===== src/rtl/approx_err_sweep_ctrl.sv =====
// approx_err_sweep_ctrl: sweeps all (a,b) pairs up to end_cnt through an approximate adder and accumulates error statistics
//   clk, rst            clock, asynchronous active-high reset
//   start, end_cnt      sweep request (IDLE only) and inclusive last index
//   hold, abort         pause issue / terminate sweep
//   busy, done, aborted status (busy in RUN/DRAIN, done pulse, sticky abort flag)
//   err_count, max_abs_err, sum_abs_err, sum_sq_err   error statistics
module approx_err_sweep_ctrl (
    input  logic        clk,
    input  logic        rst,
    input  logic        start,
    input  logic [15:0] end_cnt,
    input  logic        hold,
    input  logic        abort,
    output logic        busy,
    output logic        done,
    output logic        aborted,
    output logic [16:0] err_count,
    output logic [8:0]  max_abs_err,
    output logic [31:0] sum_abs_err,
    output logic [31:0] sum_sq_err
);
    localparam logic [1:0] IDLE = 2'd0, RUN = 2'd1, DRAIN = 2'd2, DONE = 2'd3;
    logic [1:0]  state;
    logic [15:0] idx, end_q;
    logic        dcnt, v1;
    logic [7:0]  a, b, s;
    logic [8:4]  c;
    logic [8:0]  approx, exact, ap1, ex1, abs_err;
    logic [9:0]  err;
    logic [17:0] sq;
    logic        accept, issue, last, abort_hit;
    assign a = idx[15:8];
    assign b = idx[7:0];
    // LSB cells pass a through as sum and b as carry, so only b[3] reaches the exact MSB half
    assign s[3:0] = a[3:0];
    assign c[4]   = b[3];
    for (genvar i = 4; i < 8; i++) begin : g_fa
        assign s[i]   = a[i] ^ b[i] ^ c[i];
        assign c[i+1] = (a[i] & b[i]) | (c[i] & (a[i] ^ b[i]));
    end
    assign approx = {c[8], s};
    assign exact  = {1'b0, a} + {1'b0, b};
    assign busy      = state == RUN || state == DRAIN;
    assign done      = state == DONE;
    assign accept    = state == IDLE && start;
    assign abort_hit = busy && abort;
    assign issue     = state == RUN && !hold && !abort;
    assign last      = idx == end_q;
    assign err     = {1'b0, ap1} - {1'b0, ex1};
    assign abs_err = err[9] ? 9'(-err) : err[8:0];
    assign sq      = abs_err * abs_err;
    always_ff @(posedge clk or posedge rst) begin
        if (rst) begin
            state       <= IDLE;
            idx         <= '0;
            end_q       <= '0;
            dcnt        <= 1'b0;
            v1          <= 1'b0;
            ap1         <= '0;
            ex1         <= '0;
            aborted     <= 1'b0;
            err_count   <= '0;
            max_abs_err <= '0;
            sum_abs_err <= '0;
            sum_sq_err  <= '0;
        end else begin
            state   <= abort_hit ? IDLE :
                       accept ? RUN :
                       (issue && last) ? DRAIN :
                       (state == DRAIN && dcnt) ? DONE :
                       state == DONE ? IDLE : state;
            dcnt    <= state == DRAIN && !dcnt;
            idx     <= accept ? '0 : (issue && !last) ? idx + 16'd1 : idx;
            end_q   <= accept ? end_cnt : end_q;
            aborted <= accept ? 1'b0 : abort_hit ? 1'b1 : aborted;
            v1      <= issue;
            ap1     <= approx;
            ex1     <= exact;
            // an abort discards the entry sitting in stage 1 as well
            if (accept) begin
                err_count   <= '0;
                max_abs_err <= '0;
                sum_abs_err <= '0;
                sum_sq_err  <= '0;
            end else if (v1 && !abort_hit) begin
                err_count   <= err_count + 17'(err != 10'd0);
                max_abs_err <= abs_err > max_abs_err ? abs_err : max_abs_err;
                sum_abs_err <= sum_abs_err + 32'(abs_err);
                sum_sq_err  <= sum_sq_err + 32'(sq);
            end
        end
    end
endmodule


===== config.mk =====
export PLATFORM = asap7
export DESIGN_NAME = approx_err_sweep_ctrl
export DESIGN_NICKNAME = d
export VERILOG_FILES = /design/src/rtl/approx_err_sweep_ctrl.sv
export SDC_FILE = /design/constraint.sdc
export NUM_CORES = 1
export LEC_CHECK = 0
export BUFFER_PORTS_ARGS = -buffer_cell BUFx2_ASAP7_75t_R
export CORE_ASPECT_RATIO = 0.6
export CORE_MARGIN = 1
export CORE_UTILIZATION = 35
export CORNER = TC
export CTS_BUF_LIST = BUFx4_ASAP7_75t_R BUFx8_ASAP7_75t_R
export DETAILED_ROUTE_END_ITERATION = 12
export PLACE_DENSITY = 0.58
export RECOVER_POWER = 50
export SYNTH_ARGS = -nofsm -noshare
export SYNTH_HDL_FRONTEND = slang
export SYNTH_SLANG_ARGS = --single-unit

===== constraint.sdc =====
# times in ps, capacitances in fF
create_clock -name clk -period 1380 [get_ports clk]
set_clock_uncertainty 20 [all_clocks]
set_input_delay 138 -clock clk [delete_from_list [all_inputs] [get_ports clk]]
set_output_delay 138 -clock clk [all_outputs]
set_load 3 [all_outputs]

== Word-level counts from Yosys, hierarchy flattened ==
Index checks and enable logic that the tools add are counted.
Storage, ports and cells
  flip-flop bits (word level): 145
  bits in latches: 0
  RAM bits: 0
  bits in read-only memories: 0
  output and inout port bits: 93
  memories: 0
Operators by class
  add/subtract/negate cells: 7
  multiply operators: 1
  divide/modulo/power cells: 0
  $lt $le $gt $ge: 1
  equal/unequal tests: 4
  shift-type cells: 0
  muxes and demuxes: 19
  bitwise logic cells: 20
  reduce and logical (&&, ||, !) cells: 23
Operator list (count)
  2-to-1 mux 32 bit: 4
  2-to-1 mux 9 bit: 4
  2-to-1 mux 17 bit: 2
  adder 32 x 18 -> 32 bit: 1
  adder 32 x 9 -> 32 bit: 1
  2-to-1 mux 16 bit: 2
  multiplier 9 x 9 -> 18 bit: 1
  adder 17 x 1 -> 17 bit: 1
  adder 16 x 1 -> 16 bit (second input constant): 1
  == test 16 bit: 1
  2-to-1 mux 2 bit: 5
  nonzero test 10 bit: 1
  subtractor 9 x 9 -> 10 bit: 1
  adder 8 x 8 -> 9 bit: 1
  > comparator 9 bit: 1
  logical AND 1 bit: 9
  negation 9 bit: 1
  AND 1 bit: 8
  nonzero test 2 bit: 4
  XOR 1 bit: 8
  logical NOT 1 bit: 5
  nonzero test 5 bit: 1
  == test 2 bit (second input constant): 2
  bitwise OR 1 bit: 4
  other kinds (5): 6

== Depth between registers and ports, before layout ==
Gate-level depths: netlist of the first run.
  word-level depth: 9
  gate-level depth with buffers: 34

== Worst setup path after synthesis of the first run ==
No wires, ideal clock.
  path type: register to register
  start point: reg ex1[0]
  end point: reg sum_sq_err[18]
  setup time: 18.8 ps
  arrival: 1189.7 ps
  setup slack: 151.5 ps
  stages on the path, launching flop included: 33
  clock period less this slack: 1228.5 ps
  cells stage by stage: DFFASRHQNx1 -> INVx1 -> AND2x2 -> FAx1 -> NOR2x1 -> AO221x1 -> OA211x2 -> NOR2x1 -> XNOR2x2 -> AO21x1 -> XNOR2x2 -> BUFx2 -> BUFx2 -> NAND2x1 -> FAx1 -> INVx1 -> FAx1 -> FAx1 -> INVx1 -> FAx1 -> INVx1 -> FAx1 -> OA211x2 -> AO221x1 -> OA211x2 -> AOI21x1 -> OAI21x1 -> MAJx2 -> MAJx2 -> AO211x2 -> OA211x2 -> XNOR2x2 -> AND2x2
Between the ends
  word-level cells in the longest chain between the ends: 7
RTL lines
  start: declaration: line 28  | logic [8:0] approx, exact, ap1, ex1, abs_err;
  start signal: assignment: line 78  | ex1 <= exact;
  subtractor 9 x 9 -> 10 bit (*): line 49  | assign err = {1'b0, ap1} - {1'b0, ex1};
  negation 9 bit: line 50  | assign abs_err = err[9] ? 9'(-err) : err[8:0];
  2-to-1 mux 9 bit (*): line 50
  multiplier 9 x 9 -> 18 bit (*): line 51  | assign sq = abs_err * abs_err;
  adder 32 x 18 -> 32 bit (*): line 89  | sum_sq_err <= sum_sq_err + 32'(sq);
  2-to-1 mux 32 bit (*): line 85  | end else if (v1 && !abort_hit) begin
  2-to-1 mux 32 bit (*): line 80  | if (accept) begin
  end signal: assignment: line 89
  end: declaration: line 20  | output logic [31:0] sum_sq_err
Mark *: on every way between the ends. The rest lies on a longest branch, timed or not. The select of a mux whose other input is x is not followed.
A chain may end at the register's enable or synchronous reset.

== Worst setup path after layout of the first run ==
Ends and elaborated chain as after synthesis.

==> results.md, run 1 <==
- Clk slew on worst S/H paths: just under 20 ps
- Synth async-reset ratio: between 90% and 100%
- Routed Wire Length: between 3000 and 4000 um
- Final Max Slew Viols: 88
- Crit start category: flop
- Global route total overflow: 0
- DRT Pass-1 Iters: 4
- Wire per inst: 2.211 um
- CP Capture Type: flop
- LEAKAGE: 139.6 nW
- CTS tree: built
- Synthesized flop and latch total: between 100 and 150
- Fin crit period: roughly 1300 ps
- Slew HR: -146.3%
- Clk buf depth: 2
- Post-CTS setup buffers: 0
- Final period util: 93.69%
- Pwr Density: between 4000 and 5000 nW/um2
- Largest net degree at the start of global routing: 88
- Nets: ~1500
- Final setup margin: 87.13 ps
- Synthesis-to-finish area growth: 13.76%
- Die width: 29.64 um
- Avg Inst Size Synth: 0.1374 um2
- Leading cell types in the layout, fill and taps excluded: INVx1 (193), DFFASRHQNx1 (145), TIEHIx1 (145)
- RSZ-0062 raised after global routing: false
- Ys flop type: DFFASRHQNx1
- Dpl ws: 87.01 ps
- Via density per instance: 7.209
- Fmax: 773.5 MHz
- Htree depth: 4
- Ys Warns: 1
- # resized after CTS: 0
- Routed Antenna Nets: 0
- Distinct cells, synth: 46
- Worst path most repeated cell: FAx1
- Total die area: 551.0 um2
- Hold WC Path Type: flop to flop
- Kind of cell adding the most delay to the critical path: adder cells
- Worst slew pin tran: 788.2 ps
- CTS Root Cell: BUFx8
- Kind of critical path: flop to flop
- Ant. Diodes: 0
- Maximum Capacitance Violations: 1
- Commonest non-fill, non-tap cell in the layout: INVx1
- I/O Buffers: 113
- Critical Path RT: 1409 ps
- Hpwl dp: between 2000 and 3000 um
- CTS Buf Count: 17
- Worst-skew pair later-pin latency: 68 ps
- Vias in the first global route: between 10000 and 15000
- Setup Viol. Count Final: 0
- Critical path's largest stage delay: 94 ps
- Power Total: ~0.75 mW
- Iteration-0 DRC Markers: 315
- Sequential fraction of the synthesis area: 34.25%
- Max VDD drop: 2330 uV
- Share of cells above drive strength 1: 34.04%
- Via count: roughly 11000
- Global placement routability congestion: about 0.57
- Row cnt: 61
- Violated checks: capacitance limit, slew limit
- Final Hold Viols: 0
- Cells after synthesis: 1168
- CTS Hold Buffers Added: 0
- Core region area: 454.5 um2
- First-pass GRT wire length: 5437 um
- Arrival @ worst endpoint: 1321 ps
- Util after Layout: about 40%
- Max FO, Critical Path: 20
- Drt drc: 0
- I/O Pins: about 110
- Initial core utilization: 35.31%
- Buf/Inv on CP: 4
- Die height: 18.59 um
- Gr usage total: 7.714%
- Crit-path slowest cell: FAx1
- Status: finished, violations left
- # clock sinks: 145
- TNS Setup: 0 ps
- Synthesized cell area: 160.5 um2
-- metrics by stage --
step,instance area [um2],std cells,hold WS (ps)
floorplan,166.8,1312,35.00
global placement,176.9,1543,36.37
detailed placement,176.9,1543,36.77
CTS,182.6,1575,36.80
global route,182.6,1575,38.14
finish,182.6,1575,36.46
-- flip-flops by register name, summed over array words and instances (netlist names) --
signal       cells
err_count       17
idx             16
dcnt             1
state            2
ex1              9
aborted          1
ap1              9
max_abs_err      9
sum_abs_err     32
end_q           16
v1               1
sum_sq_err      32
-- worst register-to-register path, delay by kind of cell, from the launching register on --
family                     cells  stage delay, ps
adders and majority gates      8             470
xor gates and xnor gates       3             129
AOI/OAI and AO/OA             10             364
and+or+nand+nor                5             140
buffers and inverters          4              84
DFF                            1              69
-- metal layers --
layer / share of wire [%] / wire, um / track usage [%] / up-vias
M7: 0 / 0 / 0 / -
M1: - / - / - / 4131
M5: 2.7 / 93 / 1.604 / 0
M3: 46 / 1611 / 14.61 / 559
M6: 0 / 0 / 0 / 0
M2: 44 / 1524 / 19.68 / 6537
M4: 7.3 / 254 / 1.900 / 127
-- logic make-up (layout without fill, tap and decap cells) --
family	after synthesis	count (layout)	share of synthesized area, %
AOI/OAI and AO/OA	241	241	18.68
buffers and inverters	237	347	7.368
adders and majority gates	66	66	7.532
other	1	145	0.02726
DFF	145	145	34.25
and+or+nand+nor	361	361	20.45
xor gates and xnor gates	117	117	11.69
-- synthesized netlist by cell type, types with 2 or more instances --
cell         count  share of area [%]
INVx1          193                5.3
DFFASRHQNx1    145                 34
XNOR2x2         92                9.2
AND2x2          73                4.0
NAND2x1         70                3.8
OR3x1           62                3.4
AND3x1          59                3.2
FAx1            47                6.0
AO21x1          42                2.3
OA21x2          38                2.4
BUFx2           37                1.7
OAI21x1         33                2.4
OA211x2         31                2.3
OR2x2           29                1.6
XOR2x2          25                2.5
NOR2x1          24                1.3
MAJx2           19                1.6
OR4x1           18                1.1
AO22x1          17                1.4
OAI22x1         17                1.5
AOI21x1         11               0.80
AO221x1          9               0.82
AND4x1           8               0.51
AO211x2          8                1.2
AOI211x1         7               0.76
AOI22x1          7               0.64
AO32x1           6               0.44
OR5x1            6               0.44
AO31x2           5               0.73
NAND3x1          4               0.40
NOR3x1           4               0.40
AND5x1           3               0.22
AO22x2           2               0.18
BUFx3            2               0.11
BUFx6f           2               0.18
OA222x2          2               0.22
OA22x2           2               0.18
-- final timing paths --
kind                                      from                         end  slack, ps  depth (start not counted)
min reg2reg                aborted$_DFFE_PP0P_         aborted$_DFFE_PP0P_         36                          1
max in group asynchronous                  rst  sum_sq_err[28]$_DFFE_PP0P_        731                          3
min                        aborted$_DFFE_PP0P_         aborted$_DFFE_PP0P_         36                          1
max reg2reg                   ex1[0]$_DFF_PP0_  sum_sq_err[18]$_DFFE_PP0P_         87                         30
max                           ex1[0]$_DFF_PP0_  sum_sq_err[18]$_DFFE_PP0P_         87                         30
min in group asynchronous                  rst   err_count[10]$_DFFE_PP0P_        254                          2
-- power by group --
part           leakage (nW)  internal [mW]  switching, mW  total [mW]
Sequential             21.4         0.0987         0.0145       0.113
Combinational           112          0.254          0.268       0.522
Clock                  6.32         0.0496         0.0607       0.110
Total                   140          0.402          0.343       0.745
-- cell type report --
cell class,count,area (um2)
tie,145,6.342
sequential,145,54.97
clock inverter,15,2.770
timing repair buffer,119,8.748
inverter,196,8.661
multi-input combinational,785,93.65
tap,153,4.461
fill,2286,271.9
clock buffer,17,2.974
Note: power is estimated with default switching activity, not from simulation.
==> run 2: changes to the inputs <==
--- a/config.mk
+++ b/config.mk
@@ -5,7 +5,9 @@
 export SDC_FILE = /design/constraint.sdc
 export NUM_CORES = 1
 export LEC_CHECK = 0
+export ABC_AREA = 1
 export BUFFER_PORTS_ARGS = -buffer_cell BUFx2_ASAP7_75t_R
+export CAP_MARGIN = 10
 export CORE_ASPECT_RATIO = 0.6
 export CORE_MARGIN = 1
 export CORE_UTILIZATION = 35
==> run 2 against run 1 <==
Net effect:
- the flow still finishes with violations (capacitance limit, slew limit)
- hold slack better by 1.7 ps
- clock power hardly changed
- sequential share of layout area is 0.19 points higher
- critical path type unchanged
- critical endpoint is now sum_sq_err[25]$_DFFE_PP0P_
- largest cell class unchanged
==> results.md, run 2 <==
- Status: finished, violations left
- Violated checks: capacitance limit, slew limit
- Core region area: 443.5 um2
- Ys Warns: 1
- TNS Setup: 0 ps
- Die width: 29.43 um
- Non-filler cells, final: 1643
- Max FO, Critical Path: 14
- Worst R2R Start: ap1[1]$_DFF_PP0_
- Via count: 10920
- I/O Pins: ~110
- RSZ-0062 raised after global routing: false
- Die height: 18.46 um
- Ant. Diodes: 0
- Initial core utilization: 35.62%
- DP Cell Count: 1611
- Pwr Density: 5107 nW/um2
- Synth async-reset ratio: 100.0%
- GRT M3 Usage: approximately 14%
- Final Hold Viols: 0
- Ys flop type: DFFASRHQNx1
- Distinct cells, synth: 41
- Crit path to: sum_sq_err[25]$_DFFE_PP0P_
- Final Cell Area: 181.4 um2
- LEAKAGE: 135.3 nW
- Flop-to-flop setup slack: 174 ps
- Most frequent cells after synthesis: INVx1 (244), DFFASRHQNx1 (145), NAND2x1 (121), NOR2x1 (121), AO21x1 (71)
- Vias in the first global route: 9937
- Final Max Slew Viols: between 100 and 150
- Util after Layout: 40.91%
- Worst slew pin tran: between 600 and 700 ps
- Crit start category: flop
- Hold WC Path Type: flop to flop
- Synthesized cell area: 158.0 um2
- Routed Antenna Nets: 0
- Total die area: 543.2 um2
- Sequential fraction of the synthesis area: 34.79%
- Crit-path slowest cell: DFFASRHQNx1
- Final hold slack: 38.15 ps
- Area after DPL: 175.2 um2
- Cells after synthesis: 1229
- Worst path most repeated cell: NAND2x1
- CP startpoint: ap1[1]$_DFF_PP0_
- Slew HR: -97.40%
- Synthesized flop and latch total: 145
- Routed Wire Length: 3225 um
- CTS Hold Buffers Added: 0
- Nets: 1547
- RR Endpoint: sum_sq_err[25]$_DFFE_PP0P_
- CTS Buf Count: 17
- Wire per inst: 1.963 um
- Final period util: 87.37%
- CTS Root Cell: BUFx8
- Global placement routability congestion: 0.5390
- Commonest non-fill, non-tap cell in the layout: INVx1
- CP Capture Type: flop
- Leading cell types in the layout, fill and taps excluded: INVx1 (243), DFFASRHQNx1 (145), TIEHIx1 (145)
- # resized after CTS: 0
- Row cnt: 60
- Maximum Capacitance Violations: 1
- Post-CTS setup buffers: 0
- Avg Inst Size Synth: 0.1286 um2
- CTS tree: built
- Critical path's largest stage delay: 82 ps
- Clk slew on worst S/H paths: roughly 19 ps
- HP Start: sum_abs_err[28]$_DFFE_PP0P_
- First-pass GRT wire length: 5147 um
- Worst reg-to-reg path cell count: just over 40
- Worst hold path depth: 1
- Fmax: 829.4 MHz
- Critical Path RT: 1406 ps
- Final setup margin: between 150 and 200 ps
- Gr usage total: 7.364%
- Worst-skew pair later-pin latency: 67 ps
- Dpl ws: 173.6 ps
- I/O Buffers: 113
- Fin crit period: 1206 ps
- Post-synth top area cell: DFFASRHQNx1
- # clock sinks: 145
- Synthesis-to-finish area growth: 14.85%
- Largest net degree at the start of global routing: between 70 and 80
- Global route total overflow: 0
- Kind of critical path: flop to flop
- M2 GRT Util: 18.93%
- Most area-consuming cells after synthesis: DFFASRHQNx1 (35%), INVx1 (6.8%), NAND2x1 (6.7%), NOR2x1 (6.7%), FAx1 (6.1%)
- Clk buf depth: 2
- Htree depth: 4
- Regs by FF count: sum_abs_err x32, sum_sq_err x32, err_count x17
- Hpwl dp: 2455 um
- Arrival @ worst endpoint: 1232 ps
- GRT Max-Usage Layer: M2
- DRT Pass-1 Iters: 4
- Setup Viol. Count Final: 0
- GR M4 Demand/Resource: 2.051%
- Iteration-0 DRC Markers: 198
- Share of cells above drive strength 1: 24.73%
- Max VDD drop: 3040 uV
- Most common cell in the netlist: INVx1
- Drt drc: 0
- Yosys top cell area share: 34.79%
- Power Total: around 0.93 mW
- Via density per instance: between 6 and 7
-- run 2: cell count changes after synthesis, sizes merged, moves of 14 or more --
| cell | previous run | this run |
|---|---|---|
| AO21 | 42 | 71 |
| AOI21 | 11 | 38 |
| INV | 196 | 253 |
| NAND2 | 70 | 136 |
| NAND3 | 4 | 19 |
| NOR2 | 24 | 131 |
| OA211 | 31 | 3 |
| OAI22 | 17 | 3 |
| OR2 | 29 | 9 |
| OR3 | 62 | 9 |
| XNOR2 | 92 | 13 |
| XOR2 | 25 | 52 |
-- run 2: power breakdown --
| part | internal [mW] | switching [mW] |
|---|---|---|
| combinational | 0.292 | 0.402 |
| sequential | 0.109 | 0.0149 |
| clock | 0.0493 | 0.0600 |
-- run 2: per-layer routing --
metal / vias to the layer above / routed length (um)
M1: 4099 / -
M2: 6245 / 1412
M3: 473 / 1505
M4: 105 / 231
M5: 0 / 75
M6: 0 / 0
M7: - / 0
-- run 2: logic make-up (layout without fill, tap and decap cells) --
group,Yosys count,count (layout),synth area share [%]
AO/OA/AOI/OAI,226,226,15.42
buffers and inverters,284,403,8.601
other,1,145,0.02769
adder cells (fa/ha/maj),53,53,6.571
XOR/XNOR,65,65,6.608
flip-flops,145,145,34.79
AND/OR/NAND/NOR,455,455,27.98
-- run 2: layout make-up --
class | instances | area (um2)
Fill cell | 2313 | 262.1
Inverter | 253 | 11.24
Sequential cell | 145 | 54.97
Tie cell | 145 | 6.342
Multi-Input combinational cell | 799 | 89.39
Tap cell | 151 | 4.403
Clock inverter | 15 | 3.485
Timing Repair Buffer | 118 | 8.646
Clock buffer | 17 | 2.974
-- run 2: worst max-delay path: cells and delay by family (launching register included) --
kind / cells / cell delay, ps
DFF: 1 / 82
AOI/OAI and AO/OA: 8 / 188
and+or+nand+nor: 21 / 433
adders and majority gates: 5 / 314
buffers and inverters: 7 / 141
-- run 2: how the worst min path moves through the flow --
stage	end	slack (ps)
after global routing	err_count[12]$_DFFE_PP0P_	39
after CTS	sum_abs_err[28]$_DFFE_PP0P_	38
after detailed placement	sum_abs_err[28]$_DFFE_PP0P_	38
after floorplan	err_count[12]$_DFFE_PP0P_	36
after global placement	sum_abs_err[28]$_DFFE_PP0P_	38
final	sum_abs_err[28]$_DFFE_PP0P_	38
